## config.mk

```make
export PLATFORM = ihp-sg13g2
export DESIGN_NAME = cgra_top_flat
export DESIGN_NICKNAME = d
export VERILOG_FILES = /design/src/rtl/cgra_pkg.sv /design/src/rtl/cgra_if.sv /design/src/rtl/cgra_pe.sv /design/src/rtl/cgra_top.sv /design/src/flat_wrapper.sv
export SDC_FILE = /design/constraint.sdc
export NUM_CORES = 1
export LEC_CHECK = 0
export ABC_AREA = 1
export BUFFER_PORTS_ARGS = -buffer_cell sg13g2_buf_2
export CAP_MARGIN = 40
export CORE_MARGIN = 22
export CORE_UTILIZATION = 50
export DETAILED_ROUTE_END_ITERATION = 7
export HOLD_SLACK_MARGIN = 0.08
export PLACE_DENSITY = 0.87
export RECOVER_POWER = 100
export SLEW_MARGIN = 20
export SYNTH_ARGS = -nofsm -noshare
export SYNTH_HDL_FRONTEND = slang
export SYNTH_SLANG_ARGS = --single-unit
```

## constraint.sdc

```tcl
create_clock -name clk_in -period 2.13 [get_ports clk_in]
set_input_delay 0.426 -clock clk_in [delete_from_list [all_inputs] [get_ports clk_in]]
set_output_delay 0.426 -clock clk_in [all_outputs]
set_load 0.05 [all_outputs]
```

## src/rtl/cgra_pkg.sv

```systemverilog
// Shared types and constants for the single-tile CGRA: op/source encodings,
// config register addresses and the PE config layout.
package cgra_pkg;
  localparam int WORD_W = 16;
  localparam logic [31:0] PE_CFG_ADDR  = 32'h0;
  localparam logic [31:0] OUT_CFG_ADDR = 32'h1;

  typedef enum logic [3:0] {
    OP_ADD   = 4'd0,
    OP_SUB   = 4'd1,
    OP_AND   = 4'd2,
    OP_OR    = 4'd3,
    OP_XOR   = 4'd4,
    OP_SHL   = 4'd5,
    OP_MUL   = 4'd6,
    OP_PASS  = 4'd7,
    OP_CONST = 4'd8
  } op_e;

  typedef enum logic [1:0] {
    SRC_S2 = 2'd0,
    SRC_S3 = 2'd1,
    SRC_S0 = 2'd2,
    SRC_S1 = 2'd3
  } src_e;

  typedef struct packed {
    logic [WORD_W-1:0] cnst;
    logic [3:0]        op;
    src_e              src_b;
    src_e              src_a;
  } pe_cfg_t;

  function automatic logic [WORD_W-1:0] src_sel(input src_e s,
      input logic [WORD_W-1:0] s0, s1, s2, s3);
    case (s)
      SRC_S2:  src_sel = s2;
      SRC_S3:  src_sel = s3;
      SRC_S0:  src_sel = s0;
      default: src_sel = s1;
    endcase
  endfunction
endpackage

```

## src/rtl/cgra_if.sv

```systemverilog
// Configuration address/data bus; sampled by the tile on every rising edge.
interface cgra_if;
  logic [31:0] config_addr_in;
  logic [31:0] config_data_in;
  modport master (output config_addr_in, output config_data_in);
  modport slave  (input  config_addr_in, input  config_data_in);
endinterface

```

## src/rtl/cgra_pe.sv

```systemverilog
// Combinational PE ALU. The 16x16 multiplier exists only when CGRA_MUL_EN is
// defined; otherwise OP_MUL returns zero like the unused opcodes.
module cgra_pe
  import cgra_pkg::*;
(
  input  logic [WORD_W-1:0] a,
  input  logic [WORD_W-1:0] b,
  input  logic [WORD_W-1:0] cnst,
  input  logic [3:0]        op,
  output logic [WORD_W-1:0] res
);
`ifdef CGRA_MUL_EN
  logic [2*WORD_W-1:0] prod;
  assign prod = a * b;
`endif

  always_comb begin
    res = '0;
    case (op)
      OP_ADD:   res = a + b;
      OP_SUB:   res = a - b;
      OP_AND:   res = a & b;
      OP_OR:    res = a | b;
      OP_XOR:   res = a ^ b;
      OP_SHL:   res = a << cnst[3:0];
`ifdef CGRA_MUL_EN
      OP_MUL:   res = prod[WORD_W-1:0];
`endif
      OP_PASS:  res = a;
      OP_CONST: res = cnst;
      default:  res = '0;
    endcase
  end
endmodule

```

## src/rtl/cgra_top.sv

```systemverilog
// Single-tile CGRA top: gathers pad sides into words (T0 = MSB), runs one
// configurable PE op and registers the result onto S0 pads. Optional: CGRA_MUL_EN.
module cgra_top
  import cgra_pkg::*;
(
  input  logic clk_in,
  input  logic reset_in,
  cgra_if.slave cfg,
  input  logic pad_S0_T0_in, pad_S0_T1_in, pad_S0_T2_in, pad_S0_T3_in,
  input  logic pad_S0_T4_in, pad_S0_T5_in, pad_S0_T6_in, pad_S0_T7_in,
  input  logic pad_S0_T8_in, pad_S0_T9_in, pad_S0_T10_in, pad_S0_T11_in,
  input  logic pad_S0_T12_in, pad_S0_T13_in, pad_S0_T14_in, pad_S0_T15_in,
  input  logic pad_S1_T0_in, pad_S1_T1_in, pad_S1_T2_in, pad_S1_T3_in,
  input  logic pad_S1_T4_in, pad_S1_T5_in, pad_S1_T6_in, pad_S1_T7_in,
  input  logic pad_S1_T8_in, pad_S1_T9_in, pad_S1_T10_in, pad_S1_T11_in,
  input  logic pad_S1_T12_in, pad_S1_T13_in, pad_S1_T14_in, pad_S1_T15_in,
  input  logic pad_S2_T0_in, pad_S2_T1_in, pad_S2_T2_in, pad_S2_T3_in,
  input  logic pad_S2_T4_in, pad_S2_T5_in, pad_S2_T6_in, pad_S2_T7_in,
  input  logic pad_S2_T8_in, pad_S2_T9_in, pad_S2_T10_in, pad_S2_T11_in,
  input  logic pad_S2_T12_in, pad_S2_T13_in, pad_S2_T14_in, pad_S2_T15_in,
  input  logic pad_S3_T0_in, pad_S3_T1_in, pad_S3_T2_in, pad_S3_T3_in,
  input  logic pad_S3_T4_in, pad_S3_T5_in, pad_S3_T6_in, pad_S3_T7_in,
  input  logic pad_S3_T8_in, pad_S3_T9_in, pad_S3_T10_in, pad_S3_T11_in,
  input  logic pad_S3_T12_in, pad_S3_T13_in, pad_S3_T14_in, pad_S3_T15_in,
  output logic pad_S0_T0_out, pad_S0_T1_out, pad_S0_T2_out, pad_S0_T3_out,
  output logic pad_S0_T4_out, pad_S0_T5_out, pad_S0_T6_out, pad_S0_T7_out,
  output logic pad_S0_T8_out, pad_S0_T9_out, pad_S0_T10_out, pad_S0_T11_out,
  output logic pad_S0_T12_out, pad_S0_T13_out, pad_S0_T14_out, pad_S0_T15_out,
  input  logic tdi,
  input  logic tms,
  input  logic tck,
  input  logic trst_n,
  output logic tdo
);
  logic [WORD_W-1:0] s0_w, s1_w, s2_w, s3_w, a_w, b_w, alu_w;
  pe_cfg_t           pe_cfg_q, pe_cfg_d;
  logic              out_hold_q, out_hold_d;
  logic [WORD_W-1:0] out_q, out_d;

  assign s0_w = {pad_S0_T0_in, pad_S0_T1_in, pad_S0_T2_in, pad_S0_T3_in,
                 pad_S0_T4_in, pad_S0_T5_in, pad_S0_T6_in, pad_S0_T7_in,
                 pad_S0_T8_in, pad_S0_T9_in, pad_S0_T10_in, pad_S0_T11_in,
                 pad_S0_T12_in, pad_S0_T13_in, pad_S0_T14_in, pad_S0_T15_in};
  assign s1_w = {pad_S1_T0_in, pad_S1_T1_in, pad_S1_T2_in, pad_S1_T3_in,
                 pad_S1_T4_in, pad_S1_T5_in, pad_S1_T6_in, pad_S1_T7_in,
                 pad_S1_T8_in, pad_S1_T9_in, pad_S1_T10_in, pad_S1_T11_in,
                 pad_S1_T12_in, pad_S1_T13_in, pad_S1_T14_in, pad_S1_T15_in};
  assign s2_w = {pad_S2_T0_in, pad_S2_T1_in, pad_S2_T2_in, pad_S2_T3_in,
                 pad_S2_T4_in, pad_S2_T5_in, pad_S2_T6_in, pad_S2_T7_in,
                 pad_S2_T8_in, pad_S2_T9_in, pad_S2_T10_in, pad_S2_T11_in,
                 pad_S2_T12_in, pad_S2_T13_in, pad_S2_T14_in, pad_S2_T15_in};
  assign s3_w = {pad_S3_T0_in, pad_S3_T1_in, pad_S3_T2_in, pad_S3_T3_in,
                 pad_S3_T4_in, pad_S3_T5_in, pad_S3_T6_in, pad_S3_T7_in,
                 pad_S3_T8_in, pad_S3_T9_in, pad_S3_T10_in, pad_S3_T11_in,
                 pad_S3_T12_in, pad_S3_T13_in, pad_S3_T14_in, pad_S3_T15_in};

  assign a_w = src_sel(pe_cfg_q.src_a, s0_w, s1_w, s2_w, s3_w);
  assign b_w = src_sel(pe_cfg_q.src_b, s0_w, s1_w, s2_w, s3_w);

  cgra_pe u_pe (
    .a    (a_w),
    .b    (b_w),
    .cnst (pe_cfg_q.cnst),
    .op   (pe_cfg_q.op),
    .res  (alu_w)
  );

  // No write strobe: the addressed register reloads on every edge.
  always_comb begin
    pe_cfg_d   = pe_cfg_q;
    out_hold_d = out_hold_q;
    if (cfg.config_addr_in == PE_CFG_ADDR)
      pe_cfg_d = '{cnst:  cfg.config_data_in[31:16],
                   op:    cfg.config_data_in[7:4],
                   src_b: src_e'(cfg.config_data_in[3:2]),
                   src_a: src_e'(cfg.config_data_in[1:0])};
    if (cfg.config_addr_in == OUT_CFG_ADDR)
      out_hold_d = cfg.config_data_in[0];
    out_d = out_hold_q ? out_q : alu_w;
  end

  always_ff @(posedge clk_in or posedge reset_in) begin
    if (reset_in) begin
      pe_cfg_q   <= '0;
      out_hold_q <= 1'b0;
      out_q      <= '0;
    end else begin
      pe_cfg_q   <= pe_cfg_d;
      out_hold_q <= out_hold_d;
      out_q      <= out_d;
    end
  end

  assign {pad_S0_T0_out, pad_S0_T1_out, pad_S0_T2_out, pad_S0_T3_out,
          pad_S0_T4_out, pad_S0_T5_out, pad_S0_T6_out, pad_S0_T7_out,
          pad_S0_T8_out, pad_S0_T9_out, pad_S0_T10_out, pad_S0_T11_out,
          pad_S0_T12_out, pad_S0_T13_out, pad_S0_T14_out, pad_S0_T15_out} = out_q;

  assign tdo = 1'b0;

  // JTAG pins and reserved config bits are intentionally ignored.
  logic unused_ok;
  assign unused_ok = ^{tdi, tms, tck, trst_n, cfg.config_data_in[15:8],
                       cfg.config_data_in[31:1]};
endmodule

```

## src/flat_wrapper.sv

```systemverilog
// flat-port wrapper written by rule: the top's interface ports become plain ports
module cgra_top_flat import cgra_pkg::*;
  (clk_in, reset_in, pad_S0_T0_in, pad_S0_T1_in, pad_S0_T2_in, pad_S0_T3_in, pad_S0_T4_in, pad_S0_T5_in, pad_S0_T6_in, pad_S0_T7_in, pad_S0_T8_in, pad_S0_T9_in, pad_S0_T10_in, pad_S0_T11_in, pad_S0_T12_in, pad_S0_T13_in, pad_S0_T14_in, pad_S0_T15_in, pad_S1_T0_in, pad_S1_T1_in, pad_S1_T2_in, pad_S1_T3_in, pad_S1_T4_in, pad_S1_T5_in, pad_S1_T6_in, pad_S1_T7_in, pad_S1_T8_in, pad_S1_T9_in, pad_S1_T10_in, pad_S1_T11_in, pad_S1_T12_in, pad_S1_T13_in, pad_S1_T14_in, pad_S1_T15_in, pad_S2_T0_in, pad_S2_T1_in, pad_S2_T2_in, pad_S2_T3_in, pad_S2_T4_in, pad_S2_T5_in, pad_S2_T6_in, pad_S2_T7_in, pad_S2_T8_in, pad_S2_T9_in, pad_S2_T10_in, pad_S2_T11_in, pad_S2_T12_in, pad_S2_T13_in, pad_S2_T14_in, pad_S2_T15_in, pad_S3_T0_in, pad_S3_T1_in, pad_S3_T2_in, pad_S3_T3_in, pad_S3_T4_in, pad_S3_T5_in, pad_S3_T6_in, pad_S3_T7_in, pad_S3_T8_in, pad_S3_T9_in, pad_S3_T10_in, pad_S3_T11_in, pad_S3_T12_in, pad_S3_T13_in, pad_S3_T14_in, pad_S3_T15_in, pad_S0_T0_out, pad_S0_T1_out, pad_S0_T2_out, pad_S0_T3_out, pad_S0_T4_out, pad_S0_T5_out, pad_S0_T6_out, pad_S0_T7_out, pad_S0_T8_out, pad_S0_T9_out, pad_S0_T10_out, pad_S0_T11_out, pad_S0_T12_out, pad_S0_T13_out, pad_S0_T14_out, pad_S0_T15_out, tdi, tms, tck, trst_n, tdo, cfg_config_addr_in, cfg_config_data_in);
  cgra_if cfg_i ();
  input  logic clk_in;
  input  logic reset_in;
  input  logic pad_S0_T0_in;
  input  logic pad_S0_T1_in;
  input  logic pad_S0_T2_in;
  input  logic pad_S0_T3_in;
  input  logic pad_S0_T4_in;
  input  logic pad_S0_T5_in;
  input  logic pad_S0_T6_in;
  input  logic pad_S0_T7_in;
  input  logic pad_S0_T8_in;
  input  logic pad_S0_T9_in;
  input  logic pad_S0_T10_in;
  input  logic pad_S0_T11_in;
  input  logic pad_S0_T12_in;
  input  logic pad_S0_T13_in;
  input  logic pad_S0_T14_in;
  input  logic pad_S0_T15_in;
  input  logic pad_S1_T0_in;
  input  logic pad_S1_T1_in;
  input  logic pad_S1_T2_in;
  input  logic pad_S1_T3_in;
  input  logic pad_S1_T4_in;
  input  logic pad_S1_T5_in;
  input  logic pad_S1_T6_in;
  input  logic pad_S1_T7_in;
  input  logic pad_S1_T8_in;
  input  logic pad_S1_T9_in;
  input  logic pad_S1_T10_in;
  input  logic pad_S1_T11_in;
  input  logic pad_S1_T12_in;
  input  logic pad_S1_T13_in;
  input  logic pad_S1_T14_in;
  input  logic pad_S1_T15_in;
  input  logic pad_S2_T0_in;
  input  logic pad_S2_T1_in;
  input  logic pad_S2_T2_in;
  input  logic pad_S2_T3_in;
  input  logic pad_S2_T4_in;
  input  logic pad_S2_T5_in;
  input  logic pad_S2_T6_in;
  input  logic pad_S2_T7_in;
  input  logic pad_S2_T8_in;
  input  logic pad_S2_T9_in;
  input  logic pad_S2_T10_in;
  input  logic pad_S2_T11_in;
  input  logic pad_S2_T12_in;
  input  logic pad_S2_T13_in;
  input  logic pad_S2_T14_in;
  input  logic pad_S2_T15_in;
  input  logic pad_S3_T0_in;
  input  logic pad_S3_T1_in;
  input  logic pad_S3_T2_in;
  input  logic pad_S3_T3_in;
  input  logic pad_S3_T4_in;
  input  logic pad_S3_T5_in;
  input  logic pad_S3_T6_in;
  input  logic pad_S3_T7_in;
  input  logic pad_S3_T8_in;
  input  logic pad_S3_T9_in;
  input  logic pad_S3_T10_in;
  input  logic pad_S3_T11_in;
  input  logic pad_S3_T12_in;
  input  logic pad_S3_T13_in;
  input  logic pad_S3_T14_in;
  input  logic pad_S3_T15_in;
  output logic pad_S0_T0_out;
  output logic pad_S0_T1_out;
  output logic pad_S0_T2_out;
  output logic pad_S0_T3_out;
  output logic pad_S0_T4_out;
  output logic pad_S0_T5_out;
  output logic pad_S0_T6_out;
  output logic pad_S0_T7_out;
  output logic pad_S0_T8_out;
  output logic pad_S0_T9_out;
  output logic pad_S0_T10_out;
  output logic pad_S0_T11_out;
  output logic pad_S0_T12_out;
  output logic pad_S0_T13_out;
  output logic pad_S0_T14_out;
  output logic pad_S0_T15_out;
  input  logic tdi;
  input  logic tms;
  input  logic tck;
  input  logic trst_n;
  output logic tdo;
  input wire logic [$bits(cfg_i.config_addr_in)-1:0] cfg_config_addr_in;
  input wire logic [$bits(cfg_i.config_data_in)-1:0] cfg_config_data_in;
  assign cfg_i.config_addr_in = cfg_config_addr_in;
  assign cfg_i.config_data_in = cfg_config_data_in;
  cgra_top u_core (.clk_in(clk_in), .reset_in(reset_in), .cfg(cfg_i), .pad_S0_T0_in(pad_S0_T0_in), .pad_S0_T1_in(pad_S0_T1_in), .pad_S0_T2_in(pad_S0_T2_in), .pad_S0_T3_in(pad_S0_T3_in), .pad_S0_T4_in(pad_S0_T4_in), .pad_S0_T5_in(pad_S0_T5_in), .pad_S0_T6_in(pad_S0_T6_in), .pad_S0_T7_in(pad_S0_T7_in), .pad_S0_T8_in(pad_S0_T8_in), .pad_S0_T9_in(pad_S0_T9_in), .pad_S0_T10_in(pad_S0_T10_in), .pad_S0_T11_in(pad_S0_T11_in), .pad_S0_T12_in(pad_S0_T12_in), .pad_S0_T13_in(pad_S0_T13_in), .pad_S0_T14_in(pad_S0_T14_in), .pad_S0_T15_in(pad_S0_T15_in), .pad_S1_T0_in(pad_S1_T0_in), .pad_S1_T1_in(pad_S1_T1_in), .pad_S1_T2_in(pad_S1_T2_in), .pad_S1_T3_in(pad_S1_T3_in), .pad_S1_T4_in(pad_S1_T4_in), .pad_S1_T5_in(pad_S1_T5_in), .pad_S1_T6_in(pad_S1_T6_in), .pad_S1_T7_in(pad_S1_T7_in), .pad_S1_T8_in(pad_S1_T8_in), .pad_S1_T9_in(pad_S1_T9_in), .pad_S1_T10_in(pad_S1_T10_in), .pad_S1_T11_in(pad_S1_T11_in), .pad_S1_T12_in(pad_S1_T12_in), .pad_S1_T13_in(pad_S1_T13_in), .pad_S1_T14_in(pad_S1_T14_in), .pad_S1_T15_in(pad_S1_T15_in), .pad_S2_T0_in(pad_S2_T0_in), .pad_S2_T1_in(pad_S2_T1_in), .pad_S2_T2_in(pad_S2_T2_in), .pad_S2_T3_in(pad_S2_T3_in), .pad_S2_T4_in(pad_S2_T4_in), .pad_S2_T5_in(pad_S2_T5_in), .pad_S2_T6_in(pad_S2_T6_in), .pad_S2_T7_in(pad_S2_T7_in), .pad_S2_T8_in(pad_S2_T8_in), .pad_S2_T9_in(pad_S2_T9_in), .pad_S2_T10_in(pad_S2_T10_in), .pad_S2_T11_in(pad_S2_T11_in), .pad_S2_T12_in(pad_S2_T12_in), .pad_S2_T13_in(pad_S2_T13_in), .pad_S2_T14_in(pad_S2_T14_in), .pad_S2_T15_in(pad_S2_T15_in), .pad_S3_T0_in(pad_S3_T0_in), .pad_S3_T1_in(pad_S3_T1_in), .pad_S3_T2_in(pad_S3_T2_in), .pad_S3_T3_in(pad_S3_T3_in), .pad_S3_T4_in(pad_S3_T4_in), .pad_S3_T5_in(pad_S3_T5_in), .pad_S3_T6_in(pad_S3_T6_in), .pad_S3_T7_in(pad_S3_T7_in), .pad_S3_T8_in(pad_S3_T8_in), .pad_S3_T9_in(pad_S3_T9_in), .pad_S3_T10_in(pad_S3_T10_in), .pad_S3_T11_in(pad_S3_T11_in), .pad_S3_T12_in(pad_S3_T12_in), .pad_S3_T13_in(pad_S3_T13_in), .pad_S3_T14_in(pad_S3_T14_in), .pad_S3_T15_in(pad_S3_T15_in), .pad_S0_T0_out(pad_S0_T0_out), .pad_S0_T1_out(pad_S0_T1_out), .pad_S0_T2_out(pad_S0_T2_out), .pad_S0_T3_out(pad_S0_T3_out), .pad_S0_T4_out(pad_S0_T4_out), .pad_S0_T5_out(pad_S0_T5_out), .pad_S0_T6_out(pad_S0_T6_out), .pad_S0_T7_out(pad_S0_T7_out), .pad_S0_T8_out(pad_S0_T8_out), .pad_S0_T9_out(pad_S0_T9_out), .pad_S0_T10_out(pad_S0_T10_out), .pad_S0_T11_out(pad_S0_T11_out), .pad_S0_T12_out(pad_S0_T12_out), .pad_S0_T13_out(pad_S0_T13_out), .pad_S0_T14_out(pad_S0_T14_out), .pad_S0_T15_out(pad_S0_T15_out), .tdi(tdi), .tms(tms), .tck(tck), .trst_n(trst_n), .tdo(tdo));
endmodule
```

-- Word-level counts from Yosys, hierarchy flattened
Cells that the tools add are included.
- flip-flop bits (word level): 41
- input port bits: 134
- output and inout bits: 17
- logic and storage cells: 31
- add/sub/neg operators: 2
- eq/ne operators: 12
- shifts and indexed selects: 1
- mux-type cells: 3
- bitwise gates (word level): 3
- reduce and logical (&&, ||, !) cells: 4
- operators with widths (kind ; count):
    case mux 16 bit (8 select lines) ; 1
    case mux 16 bit (3 select lines) ; 2
    == test 32 x 1 -> 1 bit, second input constant ; 1
    logical NOT 32 bit ; 1
    adder 16 bit ; 1
    AND 16 bit ; 1
    OR 16 bit ; 1
    left shift 16 x 4 -> 16 bit ; 1
    subtractor 16 bit ; 1
    XOR 16 bit ; 1
    == test 4 x 3 -> 1 bit, second input constant ; 3
    == test 4 x 2 -> 1 bit, second input constant ; 2
    == test 2 x 1 -> 1 bit, second input constant ; 2
    == test 2 bit, second input constant ; 2
    == test 4 x 1 -> 1 bit, second input constant ; 1
    == test 4 bit, second input constant ; 1
    logical NOT 2 bit ; 2
    logical NOT 4 bit ; 1

-- Longest topological paths before layout
Gate-level depths: netlist (run 1).
- depth after elaboration: 4
- mapped depth: 28
- gate-level depth less buffers: 27

-- By module
From an unflattened synthesis (run 1), not the netlist that was laid out.
- cell total of the unflattened synthesis: 747
- area, all modules: 8230.8 sq um
- by module, submodules not included (module ; times used ; cells an instance ; area an instance (sq um) ; sequential area each (sq um)):
    cgra_top ; 1 ; 290 ; 4301.3 ; 2008.5
    cgra_pe ; 1 ; 457 ; 3929.5 ; 0.0

-- Worst setup path before layout (run 1)
OpenSTA, ideal clock, no wires.
- path type: input to register
- start point: in pad_S1_T15_in
- end point: reg u_core.out_q[15]
- setup time: 0.124 ns
- arrival: 2.192 ns
- data required time: 2.006 ns
- path slack: -0.186 ns
- stages: 24
- buffers on the path: 0
- path through: nand3_1 > nand2_1 > nor2_2 > nand2_2 > nand2b_2 > nor2_2 > nand3_1 > nand2b_2 > nor2_2 > nand3_1 > o21ai_1 > inv_1 > a21oi_2 > o21ai_1 > xnor2_1 > inv_2 > nand2_2 > nor2b_2 > nand3_1 > nand2_2 > nand2_2 > nand2_2 > nand3_1 > a21oi_1
- word-level cells in the longest chain between the ends: 3
- elaborated cells between the ends (all ways): 6
- classes of those cells: add/sub: 2; shift: 1; mux: 3
- RTL lines (element ; line ; RTL):
    from (decl) ; flat_wrapper.sv:38 ; input logic pad_S1_T15_in;
    case mux 16 bit (3 select lines) ; cgra_pkg.sv:36 ; case (s)
    subtractor 16 bit (tied with other cells) ; cgra_pe.sv:21 ; OP_SUB: res = a - b;
    case mux 16 bit (8 select lines) (*) ; cgra_pe.sv:19 ; case (op)
    to (signal assigned) ; cgra_top.sv:90 ; out_q <= out_d;
    to (decl) ; cgra_top.sv:38 ; logic [WORD_W-1:0] out_q, out_d;
Every way passes the cells marked *; elsewhere a longest branch is shown, timed or not.
A chain may end at the register's enable or synchronous reset.

-- Worst setup path after layout (run 1)
- start point: reg u_core.pe_cfg_q[2] (netlist name)
- end point: reg u_core.out_q[15]
- word-level cells in the longest chain between the ends: 4
- elaborated cells between the ends (all ways): 10
- classes of those cells: add/sub: 2; eq/ne: 2; mux: 2; bitwise: 3; reduce/logical: 1
- RTL lines (element ; line ; RTL):
    from (decl) ; cgra_top.sv:36 ; pe_cfg_t pe_cfg_q, pe_cfg_d;
    from (signal assigned) ; cgra_top.sv:88 ; pe_cfg_q <= pe_cfg_d;
    == test 2 bit (tied with other cells) ; cgra_pkg.sv:36 ;
    case mux 16 bit (3 select lines) (*) ; cgra_pkg.sv:36 ;
    subtractor 16 bit (tied with other cells) ; cgra_pe.sv:21 ;
    case mux 16 bit (8 select lines) (*) ; cgra_pe.sv:19 ;
Marks and branches as above.

==> results by group, run 1 <==
CTS
  • Max clock buf depth: 2
  • Hold Buf Count CTS: 0
  • Sink Count: 41
  • Skew-Pair Late Insertion Delay: 0.22 ns
  • CTS H-tree lvls: 3
  • CTS tree: built
  • Num CTS Buffers: 9
  • Root Buffer Master: buf_4
  • Clock transition at the registers of the reported paths: 0.04 ns

STA
  • RSZ-0062 raised after global routing: yes
  • Max_slew headroom: 0.842
  • Max-fanout violation count: 0
  • Worst Clk Skew: 0.00295 ns
  • Fin worst setup slack: -0.457 ns
  • Slew @ Worst Pin: 0.396 ns
  • TNS Setup: -2.31 ns
  • WHS: 0.304 ns
  • Final setup viols: 8
  • Max-slew violations: 0
  • Fin crit share: 1.21
  • Final hold viol count: 0
  • F_max: 387 MHz
  • Minimum clock period: 2.59 ns

Setup path
  • CP most frequent cell: nand2_2
  • CP Max Fanout: 5
  • Critical-path top delay cell: dfrbpq_2
  • Critical Path RT: 2.23 ns
  • CP Data Arrival Time: 2.69 ns
  • Worst path max stage delay: 0.21 ns
  • Setup crit start kind: flip-flop
  • CP endpoint kind: flip-flop
  • R2r setup slk: -0.46 ns
  • Setup CP Type: flip-flop to flip-flop

Layout
  • Finished Core Util: 0.670
  • Post-route cell area: 0.0113 mm^2
  • Commonest non-fill, non-tap cell in the layout: buf_1
  • Area grow syn2layout: 30.6%
  • Antenna diode count: 0
  • Fraction of layout cells with a size suffix above 1: 0.207
  • Fillers: 925
  • Most frequent cells in the layout: buf_1, buf_2, nand2_1, inv_1, nor2_1
  • # nets final: 1217

Placement
  • Routability congestion estimate: 0.597
  • HPWL Detailed: 20300 um
  • Placed Area: 0.0108 mm^2
  • Place WS: -0.507 ns
  • PortBufs: 137

Synth
  • Yosys Warn Count: 1
  • Area contributors post-synth: dfrbpq_1, nand2_1, a22oi_1, nor2_1, a21oi_1
  • Yosys top cell area share: 0.233
  • Syn nets: 906
  • Avg Cell Area, Syn: 11.2 um^2
  • Post-synthesis cell count: 772
  • Post-synthesis sequential area ratio: 0.233
  • FF+latch count, synth: 41
  • Synthesized area: 0.00863 mm^2
  • Leading area contributor after synthesis: dfrbpq_1
  • Main synth FF type: dfrbpq_1
  • Synth unique cells: 34

Floorplan
  • Ports: 151
  • Die X: 175 um
  • Die span in y: 175 um
  • Initial Utilization: 0.513
  • Die area: 0.0308 mm^2
  • Well Taps: 0
  • Rows: 34
  • Core region area: 0.0168 mm^2

GRT
  • Largest net degree at the start of global routing: 9
  • Initial antenna violation count: 0
  • Vias in the first global route: 5820
  • Gr usage total: 0.103
  • Grt ovf: 0
  • Global-route wire length before repair: 37000 um

Power
  • Pleak: 410 nW
  • Max IR drop VDD: 0.00317 V
  • Pwr dens: 153 mW/mm^2

Detailed routing
  • WL final: 24300 um
  • Antenna-violating nets left: 0
  • 1st-iter DRT viols: 502
  • Pre-antenna DRT Iters: 5
  • Detailed-route wire length per cell: 22.3 um
  • Avg Vias per Cell: 5.83
  • Vias: 6348
  • Drc violations: 0

Hold path
  • Worst Hold Class: flip-flop to flip-flop

Outcome
  • Failing checks: negative setup slack
  • Outcome: complete, but fails checks

Flow run
  • Max-cap violations: 0
-- kinds of logic after synthesis --
kind of cell,synth area share
DFF,0.233
muxes,0.0231
and+or+nand+nor,0.374
xor gates and xnor gates,0.0336
other,0.000841
buffers and inverters,0.117
AOI/OAI and AO/OA,0.219
-- worst max-delay path, delay by kind of cell, from the launching register on --
family	cells	cell delay [ns]
AO/OA/AOI/OAI	2	0.21
XOR/XNOR	1	0.11
buffers and inverters	5	0.38
flip-flops	1	0.21
AND/OR/NAND/NOR	20	1.57
-- stage by stage --
stage	std cells	power (mW)
after detailed placement	1048	1.36
after CTS	1076	1.71
after global placement	1048	1.35
final	1088	1.73
after floorplan	772	1.19
after global routing	1088	1.81
-- layout make-up --
class | instances | area (um^2) | share of cell area
clock buffers | 9 | 131 | 0.0116
clock inverters | 7 | 38.1 | 0.00338
inverters | 89 | 517 | 0.0458
multi-input cells | 587 | 5710 | 0.506
flip-flops and latches | 41 | 2010 | 0.178
tie cells | 1 | 7.26 | 0.000644
repair buffers | 354 | 2860 | 0.254
-- path summary, 6_finish.rpt --
| kind | start | endpoint | cells past startpoint |
|---|---|---|---|
| worst max-delay path | u_core.pe_cfg_q[2] | u_core.out_q[15] | 28 |
| worst min-delay path | u_core.out_q[2] | u_core.out_q[2] | 2 |
| worst max register to register | u_core.pe_cfg_q[2] | u_core.out_q[15] | 28 |
| worst min register to register | u_core.out_q[2] | u_core.out_q[2] | 2 |
| max in group asynchronous | reset_in | u_core.pe_cfg_q[1] | 4 |
| min in group asynchronous | reset_in | u_core.out_q[0] | 2 |
-- layer usage --
metal,wire (um),share of wire,track usage
Metal5,47,0.0019,0
Metal4,1960,0.081,0.00207
Metal3,9440,0.39,0.146
Metal2,12800,0.53,0.280
-- flip-flops by register name, summed over array words and instances, names as in the netlist --
register / flops
u_core.pe_cfg_q: 24
u_core.out_q: 16
u_core.out_hold_q: 1
-- where the power goes --
part / internal [mW] / total, mW / switching [mW]
sequential: 1.00 / 1.00 / 0.00000000768
clock: 0.165 / 0.347 / 0.181
combinational: 0.187 / 0.380 / 0.193
-- synthesized netlist by cell type, drive strengths merged (11+ instances only) --
cell type and number:
a21oi 65, a221oi 16, a22oi 53, and3 14, buf 54, dfrbpq 41, inv 89, mux2 11
nand2 137, nand2b 18, nand3 45, nand3b 14, nor2 88, nor2b 21, nor4 14, o21ai 52
xnor2 17
-- what timing repair did --
action / in CTS / in global routing
resized for setup: 7 / 33
setup buffers: 17 / 25
setup endpoints to repair: 8 / 9
pin swaps: 10 / 24
Note: power is estimated with default switching activity, not from simulation.
==> inputs of run 2 (changes only) <==
CORE_UTILIZATION = 51   (was 50)
CTS_BUF_LIST = sg13g2_buf_8   (was default)
PLACE_DENSITY = 0.88   (was 0.87)
==> run 2 against run 1 <==
Compared with the run above:
- the run still ends with negative setup slack unresolved
- flip-flop and latch count did not move
- routed wire length increased by 8.1%
- first-iteration DRC count up 43%
- count of clock-buffer cells in the layout stayed put
- clock power increased by 50%
- clock skew decreased by 0.00081 ns
- critical path depth is 2 lower
- via count up 6.3%
- register-to-register slack worse by 0.07 ns
- maximum frequency down 2.7%
- largest cell class unchanged
==> results by group, run 2 (synthesis results as in run 1) <==
Layout
  • # nets final: 1251 (+2.8%)
  • Largest regs: u_core.pe_cfg_q: 24 flops, u_core.out_q: 16 flops, u_core.out_hold_q: 1 flops
  • Max reg flops: 24 (unchanged)
  • Area grow syn2layout: 35.1%
  • Finished Core Util: 0.700 (+0.0308)
  • Non-filler cells, final: 1122 (+3.1%)
  • Post-route cell area: 0.0117 mm^2 (+3.4%)
  • Most frequent cells in the layout: buf_1, buf_2, nand2_1, inv_1, nor2_1
  • Reg with most FFs: u_core.pe_cfg_q
  • Antenna diode count: 0 (unchanged)
  • Fraction of layout cells with a size suffix above 1: 0.206 (-0.000919)
  • Commonest non-fill, non-tap cell in the layout: buf_1

Setup path
  • R2r startpoint: u_core.pe_cfg_q[2]
  • CP Data Arrival Time: 2.71 ns (+0.02 ns)
  • R2r endpoint: u_core.out_q[15]
  • Critical Path RT: 2.18 ns (-0.05 ns)
  • Setup crit start kind: flip-flop
  • R2r setup slk: -0.53 ns (-0.07 ns)
  • CP Max Fanout: 5 (unchanged)
  • CP endpoint kind: flip-flop
  • Crit path from: u_core.pe_cfg_q[2]
  • Setup CP Type: flip-flop to flip-flop
  • Worst r2r path cells: 26 (-7.1%)
  • End of the critical path: u_core.out_q[15]

STA
  • F_max: 376 MHz (-2.7%)
  • Worst Clk Skew: 0.00215 ns (-0.000806 ns)
  • Fin worst setup slack: -0.529 ns (-0.0721 ns)
  • Max-slew violations: 0 (unchanged)
  • Max-fanout violation count: 0 (unchanged)
  • RSZ-0062 raised after global routing: yes
  • TNS Setup: -3.73 ns (-1.42 ns)
  • WHS: 0.294 ns (-0.0108 ns)
  • Final hold viol count: 0 (unchanged)
  • Final setup viols: 9 (+1)
  • Max_slew headroom: 0.839 (-0.00349)
  • Slew @ Worst Pin: 0.405 ns (+0.00874 ns)
  • Fin crit share: 1.25 (+0.0338)
  • Minimum clock period: 2.66 ns (+0.0721 ns)

Power
  • Pwr dens: 167 mW/mm^2 (+8.9%)
  • Tot Pwr: 1.95 mW (+13%)
  • Internal power: 1.53 mW (+13%)
  • Switching pwr: 414 uW (+10%)
  • Switching Fraction: 0.212 (-0.00419)
  • Clk pwr share: 0.268 (+0.068)
  • Part of the power in registers: 0.517 (-0.063)
  • Gate power share: 0.216 (-0.004)
  • Pleak: 389 nW (-5.2%)
  • Max IR drop VDD: 0.00669 V (+110%)

CTS
  • Hold Buf Count CTS: 0 (unchanged)
  • Clock transition at the registers of the reported paths: 0.03 ns (about the same)
  • CTS tree: built
  • Num CTS Buffers: 9 (unchanged)
  • CTS H-tree lvls: 3 (unchanged)
  • Max clock buf depth: 2 (unchanged)
  • Skew-Pair Late Insertion Delay: 0.17 ns (-0.05 ns)
  • Root Buffer Master: buf_8
  • Sink Count: 41 (unchanged)

GRT
  • Global-route wire length before repair: 39800 um (+7.6%)
  • Initial antenna violation count: 0 (unchanged)
  • Gr usage total: 0.112 (+0.00904)
  • Largest net degree at the start of global routing: 9 (unchanged)
  • Grt ovf: 0 (unchanged)
  • Vias in the first global route: 6148 (+5.6%)

Detailed routing
  • WL final: 26200 um (+8.1%)
  • Vias: 6748 (+6.3%)
  • Avg Vias per Cell: 6.01 (+3.1%)
  • Drc violations: 0 (unchanged)
  • Antenna-violating nets left: 0 (unchanged)
  • 1st-iter DRT viols: 719 (+43%)
  • Pre-antenna DRT Iters: 5 (unchanged)
  • Detailed-route wire length per cell: 23.4 um (+4.8%)

Placement
  • HPWL Detailed: 20200 um (-0.53%)
  • PortBufs: 137 (unchanged)
  • Placed Area: 0.0108 mm^2 (about the same)
  • Routability congestion estimate: 0.593 (-0.77%)
  • Place WS: -0.463 ns (+0.0444 ns)
  • Placed cells: 1049 (+0.095%)

Floorplan
  • Die area: 0.0303 mm^2 (-1.5%)
  • Core region area: 0.0167 mm^2 (-1.1%)
  • Well Taps: 0 (unchanged)
  • Rows: 34 (unchanged)
  • Ports: 151 (unchanged)
  • Die span in y: 174 um (-0.74%)
  • Die X: 174 um (-0.74%)
  • Initial Utilization: 0.518 (+0.00570)

Outcome
  • Outcome: complete, but fails checks
  • Failing checks: negative setup slack

Flow run
  • Max-cap violations: 0 (unchanged)

Hold path
  • Worst Hold Class: flip-flop to flip-flop
## run 2: cell count changes in the layout (fill, tap and decap cells not counted), sizes merged
cell,change
buf,+34
## run 2: worst min-delay path by stage
stage	cells after the start	to	slack (ns)	start
floorplan	2	u_core.pe_cfg_q[18]	0.27	u_core.pe_cfg_q[18]
global placement	2	u_core.out_q[1]	0.29	u_core.out_q[1]
detailed placement	2	u_core.out_q[1]	0.29	u_core.out_q[1]
CTS	2	u_core.out_q[1]	0.30	u_core.out_q[1]
global route	2	u_core.out_q[9]	0.31	u_core.out_q[9]
finish	2	u_core.out_q[1]	0.29	u_core.out_q[1]
## run 2: worst max-delay path: stages, from the launching register on
cell	delay, ns
dfrbpq_2	0.22
buf_8	0.10
inv_8	0.02
nor2_2	0.04
buf_1	0.07
buf_1	0.11
nand2_1	0.07
nand3_1	0.19
nor2_2	0.13
nand3_1	0.12
nand2b_2	0.16
nor2_2	0.07
nand3_1	0.09
o21ai_1	0.17
buf_2	0.13
xnor2_1	0.09
inv_2	0.05
nand2_2	0.03
nor2b_2	0.11
nand3_1	0.12
nand2_2	0.06
nand3_1	0.10
nand2_2	0.06
nand2_2	0.05
nand2_2	0.03
nand3_1	0.07
a21oi_1	0.07
## run 2: routing by layer
| layer | GRT usage | wire (um) | share of wire |
|---|---|---|---|
| Metal3 | 0.150 | 9640 | 0.37 |
| Metal2 | 0.307 | 13300 | 0.51 |
| Metal5 | 0 | 76 | 0.0029 |
| Metal4 | 0.0113 | 3220 | 0.12 |
## run 2: cell type report
class	instances	area [um^2]
Clock buffer	9	212
Inverter	89	526
Fill cell	855	4990
Tie cell	1	7.26
Clock inverter	7	38.1
Multi-Input combinational cell	587	5710
Sequential cell	41	2010
Timing Repair Buffer	388	3160
## run 2: power groups by stage
| stage | Clock [mW] | Sequential [mW] | Combinational (mW) |
|---|---|---|---|
| global placement | 0 | 1.01 | 0.333 |
| global route | 0.564 | 1.01 | 0.459 |
| detailed placement | 0 | 1.01 | 0.347 |
| CTS | 0.532 | 1.01 | 0.387 |
| floorplan | 0 | 1.02 | 0.178 |
| finish | 0.521 | 1.01 | 0.420 |
## run 2: repair_timing
item / in CTS / in global routing
setup buffers: 61 / 23
resized for setup: 22 / 27
pin swaps: 22 / 41
setup endpoints to repair: 8 / 12
==> inputs of run 3 (changes only) <==
SETUP_SLACK_MARGIN = 0.3   (was default)
SKIP_CTS_REPAIR_TIMING = 1   (was default)
==> run 3 against run 2 <==
Compared with the run above:
- the flow still finishes with violations (negative setup slack)
- worst setup slack better by 0.17 ns
- clock skew hardly changed
- register-to-register slack better by 0.17 ns
- hold slack better by 0.0014 ns
- global-route usage is 1.1 points lower
- combinational power is 11% lower
- largest cell class unchanged
==> results by group, run 3 (synthesis results as in run 1) <==
Outcome
  • Outcome: complete, but fails checks
  • Failing checks: negative setup slack

Detailed routing
  • 1st-iter DRT viols: 435 (-39%)
  • Avg Vias per Cell: 5.83 (-3.0%)
  • Drc violations: 0 (unchanged)
  • Antenna-violating nets left: 0 (unchanged)
  • Detailed-route wire length per cell: 21.7 um (-7.3%)
  • WL final: 23500 um (-10%)
  • Vias: 6330 (-6.2%)
  • Pre-antenna DRT Iters: 5 (unchanged)

STA
  • Max_slew headroom: 0.849 (+0.0102)
  • Slew @ Worst Pin: 0.379 ns (-0.0257 ns)
  • Final hold viol count: 0 (unchanged)
  • Fin worst setup slack: -0.356 ns (+0.173 ns)
  • Max-fanout violation count: 0 (unchanged)
  • F_max: 402 MHz (+6.9%)
  • Minimum clock period: 2.49 ns (-0.173 ns)
  • Max-slew violations: 0 (unchanged)
  • RSZ-0062 raised after global routing: yes
  • Final setup viols: 8 (-1)
  • Worst Clk Skew: 0.00206 ns (-0.0000838 ns)
  • Fin crit share: 1.17 (-0.0811)

CTS
  • CTS tree: built
  • Root Buffer Master: buf_8
  • CTS H-tree lvls: 3 (unchanged)
  • Skew-Pair Late Insertion Delay: 0.17 ns (about the same)
  • Sink Count: 41 (unchanged)
  • Clock transition at the registers of the reported paths: 0.03 ns (about the same)
  • Max clock buf depth: 2 (unchanged)
  • Num CTS Buffers: 9 (unchanged)

Layout
  • Finished Core Util: 0.677 (-0.0232)
  • Antenna diode count: 0 (unchanged)
  • Non-filler cells, final: 1085 (-3.3%)
  • Commonest non-fill, non-tap cell in the layout: buf_1
  • Reg with most FFs: u_core.pe_cfg_q
  • Fraction of layout cells with a size suffix above 1: 0.199 (-0.00680)
  • Most frequent cells in the layout: buf_1, buf_2, nand2_1, inv_1, nor2_1
  • Max reg flops: 24 (unchanged)
  • Fillers: 929 (+8.7%)
  • Largest regs: u_core.pe_cfg_q: 24 flops, u_core.out_q: 16 flops, u_core.out_hold_q: 1 flops
  • # nets final: 1214 (-3.0%)
  • Area grow syn2layout: 30.6%

GRT
  • Largest net degree at the start of global routing: 9 (unchanged)
  • Gr usage total: 0.101 (-0.0105)
  • Global-route wire length before repair: 36300 um (-8.7%)
  • Grt ovf: 0 (unchanged)
  • Vias in the first global route: 5725 (-6.9%)
  • Initial antenna violation count: 0 (unchanged)

Flow run
  • Max-cap violations: 0 (unchanged)

Floorplan
  • Initial Utilization: 0.518 (unchanged)
  • Die span in y: 174 um (unchanged)
  • Rows: 34 (unchanged)
  • Die X: 174 um (unchanged)
  • Ports: 151 (unchanged)
  • Well Taps: 0 (unchanged)
  • Die area: 0.0303 mm^2 (unchanged)
  • Core region area: 0.0167 mm^2 (unchanged)

Setup path
  • Setup CP Type: flip-flop to flip-flop
  • Critical-path top delay cell: dfrbpq_2
  • Setup crit start kind: flip-flop
  • Critical Path RT: 2.18 ns (about the same)
  • CP Data Arrival Time: 2.53 ns (-0.18 ns)
  • Largest delay contributor family on the critical path: simple AND/OR/NAND/NOR gates
  • CP endpoint kind: flip-flop
  • CP most frequent cell: nand2_2
  • Worst path max stage delay: 0.22 ns (about the same)
  • CP bufs+invs: 5 (-1)
  • CP Max Fanout: 5 (unchanged)

Placement
  • Placed cells: 1049 (unchanged)
  • HPWL Detailed: 20200 um (unchanged)
  • PortBufs: 137 (unchanged)
  • Routability congestion estimate: 0.593 (unchanged)

Hold path
  • Worst Hold Class: flip-flop to flip-flop

Power
  • Tot Pwr: 1.90 mW (-2.5%)
  • Pwr dens: 168 mW/mm^2 (+0.86%)
  • Pleak: 395 nW (+1.6%)
  • Max IR drop VDD: 0.00306 V (-54%)
-- run 3: changes by cell type in the layout (fill, tap and decap cells not counted), moves of 2 or more --
cell / delta
buf_2: -5
nor2_1: +3
nor2_2: -3
nand2_1: +4
inv_2: +2
dfrbpq_2: +2
buf_4: -2
buf_1: -26
nand2_2: -4
buf_8: -4
dfrbpq_1: -2
-- run 3: final cells by class --
| cell class | instances | area [um^2] | share of cell area |
|---|---|---|---|
| Clock buffer | 9 | 212 | 0.0188 |
| Clock inverter | 7 | 38.1 | 0.00338 |
| Inverter | 89 | 517 | 0.0458 |
| Multi-Input combinational cell | 587 | 5680 | 0.504 |
| Sequential cell | 41 | 2020 | 0.179 |
| Tie cell | 1 | 7.26 | 0.000643 |
| Timing Repair Buffer | 351 | 2810 | 0.249 |
-- run 3: path summary, 6_finish.rpt --
check | from | slack, ns | to | cells past startpoint
worst min register to register | u_core.out_q[1] | 0.29 | u_core.out_q[1] | 2
worst min-delay path | u_core.out_q[1] | 0.29 | u_core.out_q[1] | 2
min in group asynchronous | reset_in | 0.54 | u_core.pe_cfg_q[13] | 2
worst max-delay path | u_core.pe_cfg_q[2] | -0.36 | u_core.out_q[14] | 29
worst max register to register | u_core.pe_cfg_q[2] | -0.36 | u_core.out_q[14] | 29
max in group asynchronous | reset_in | 1.17 | u_core.out_hold_q | 4
-- run 3: worst reg2reg max path: cells and delay by family (launching register included) --
kind | cells | stage delay, ns
and+or+nand+nor | 21 | 1.50
DFF | 1 | 0.22
AOI/OAI and AO/OA | 3 | 0.31
buffers and inverters | 5 | 0.34
-- run 3: where the power goes --
group          internal (mW)  switching [mW]  total (mW)
logic                  0.184           0.189       0.373
clock network          0.320           0.199       0.520
registers               1.01   0.00000000678        1.01
-- run 3: layer usage --
layer / vias up / wire [um] / global-route usage
Metal3: 345 / 9160 / 0.143
Metal1: 3252 / - / -
Metal4: 14 / 1710 / 0.00239
Metal5: - / 71 / 0
Metal2: 2719 / 12600 / 0.277
-- run 3: metrics by stage --
stage / hold slack, ns / setup slack, ns / TNS (ns) / area [um^2]
after global placement: 0.287 / -0.330 / -1.57 / 10800
after CTS: 0.299 / -0.383 / -1.83 / 11100
after detailed placement: 0.290 / -0.463 / -2.46 / 10800
after global routing: 0.314 / -0.592 / -3.62 / 11300
after floorplan: 0.271 / -0.181 / -0.371 / 8640
final: 0.295 / -0.356 / -1.95 / 11300
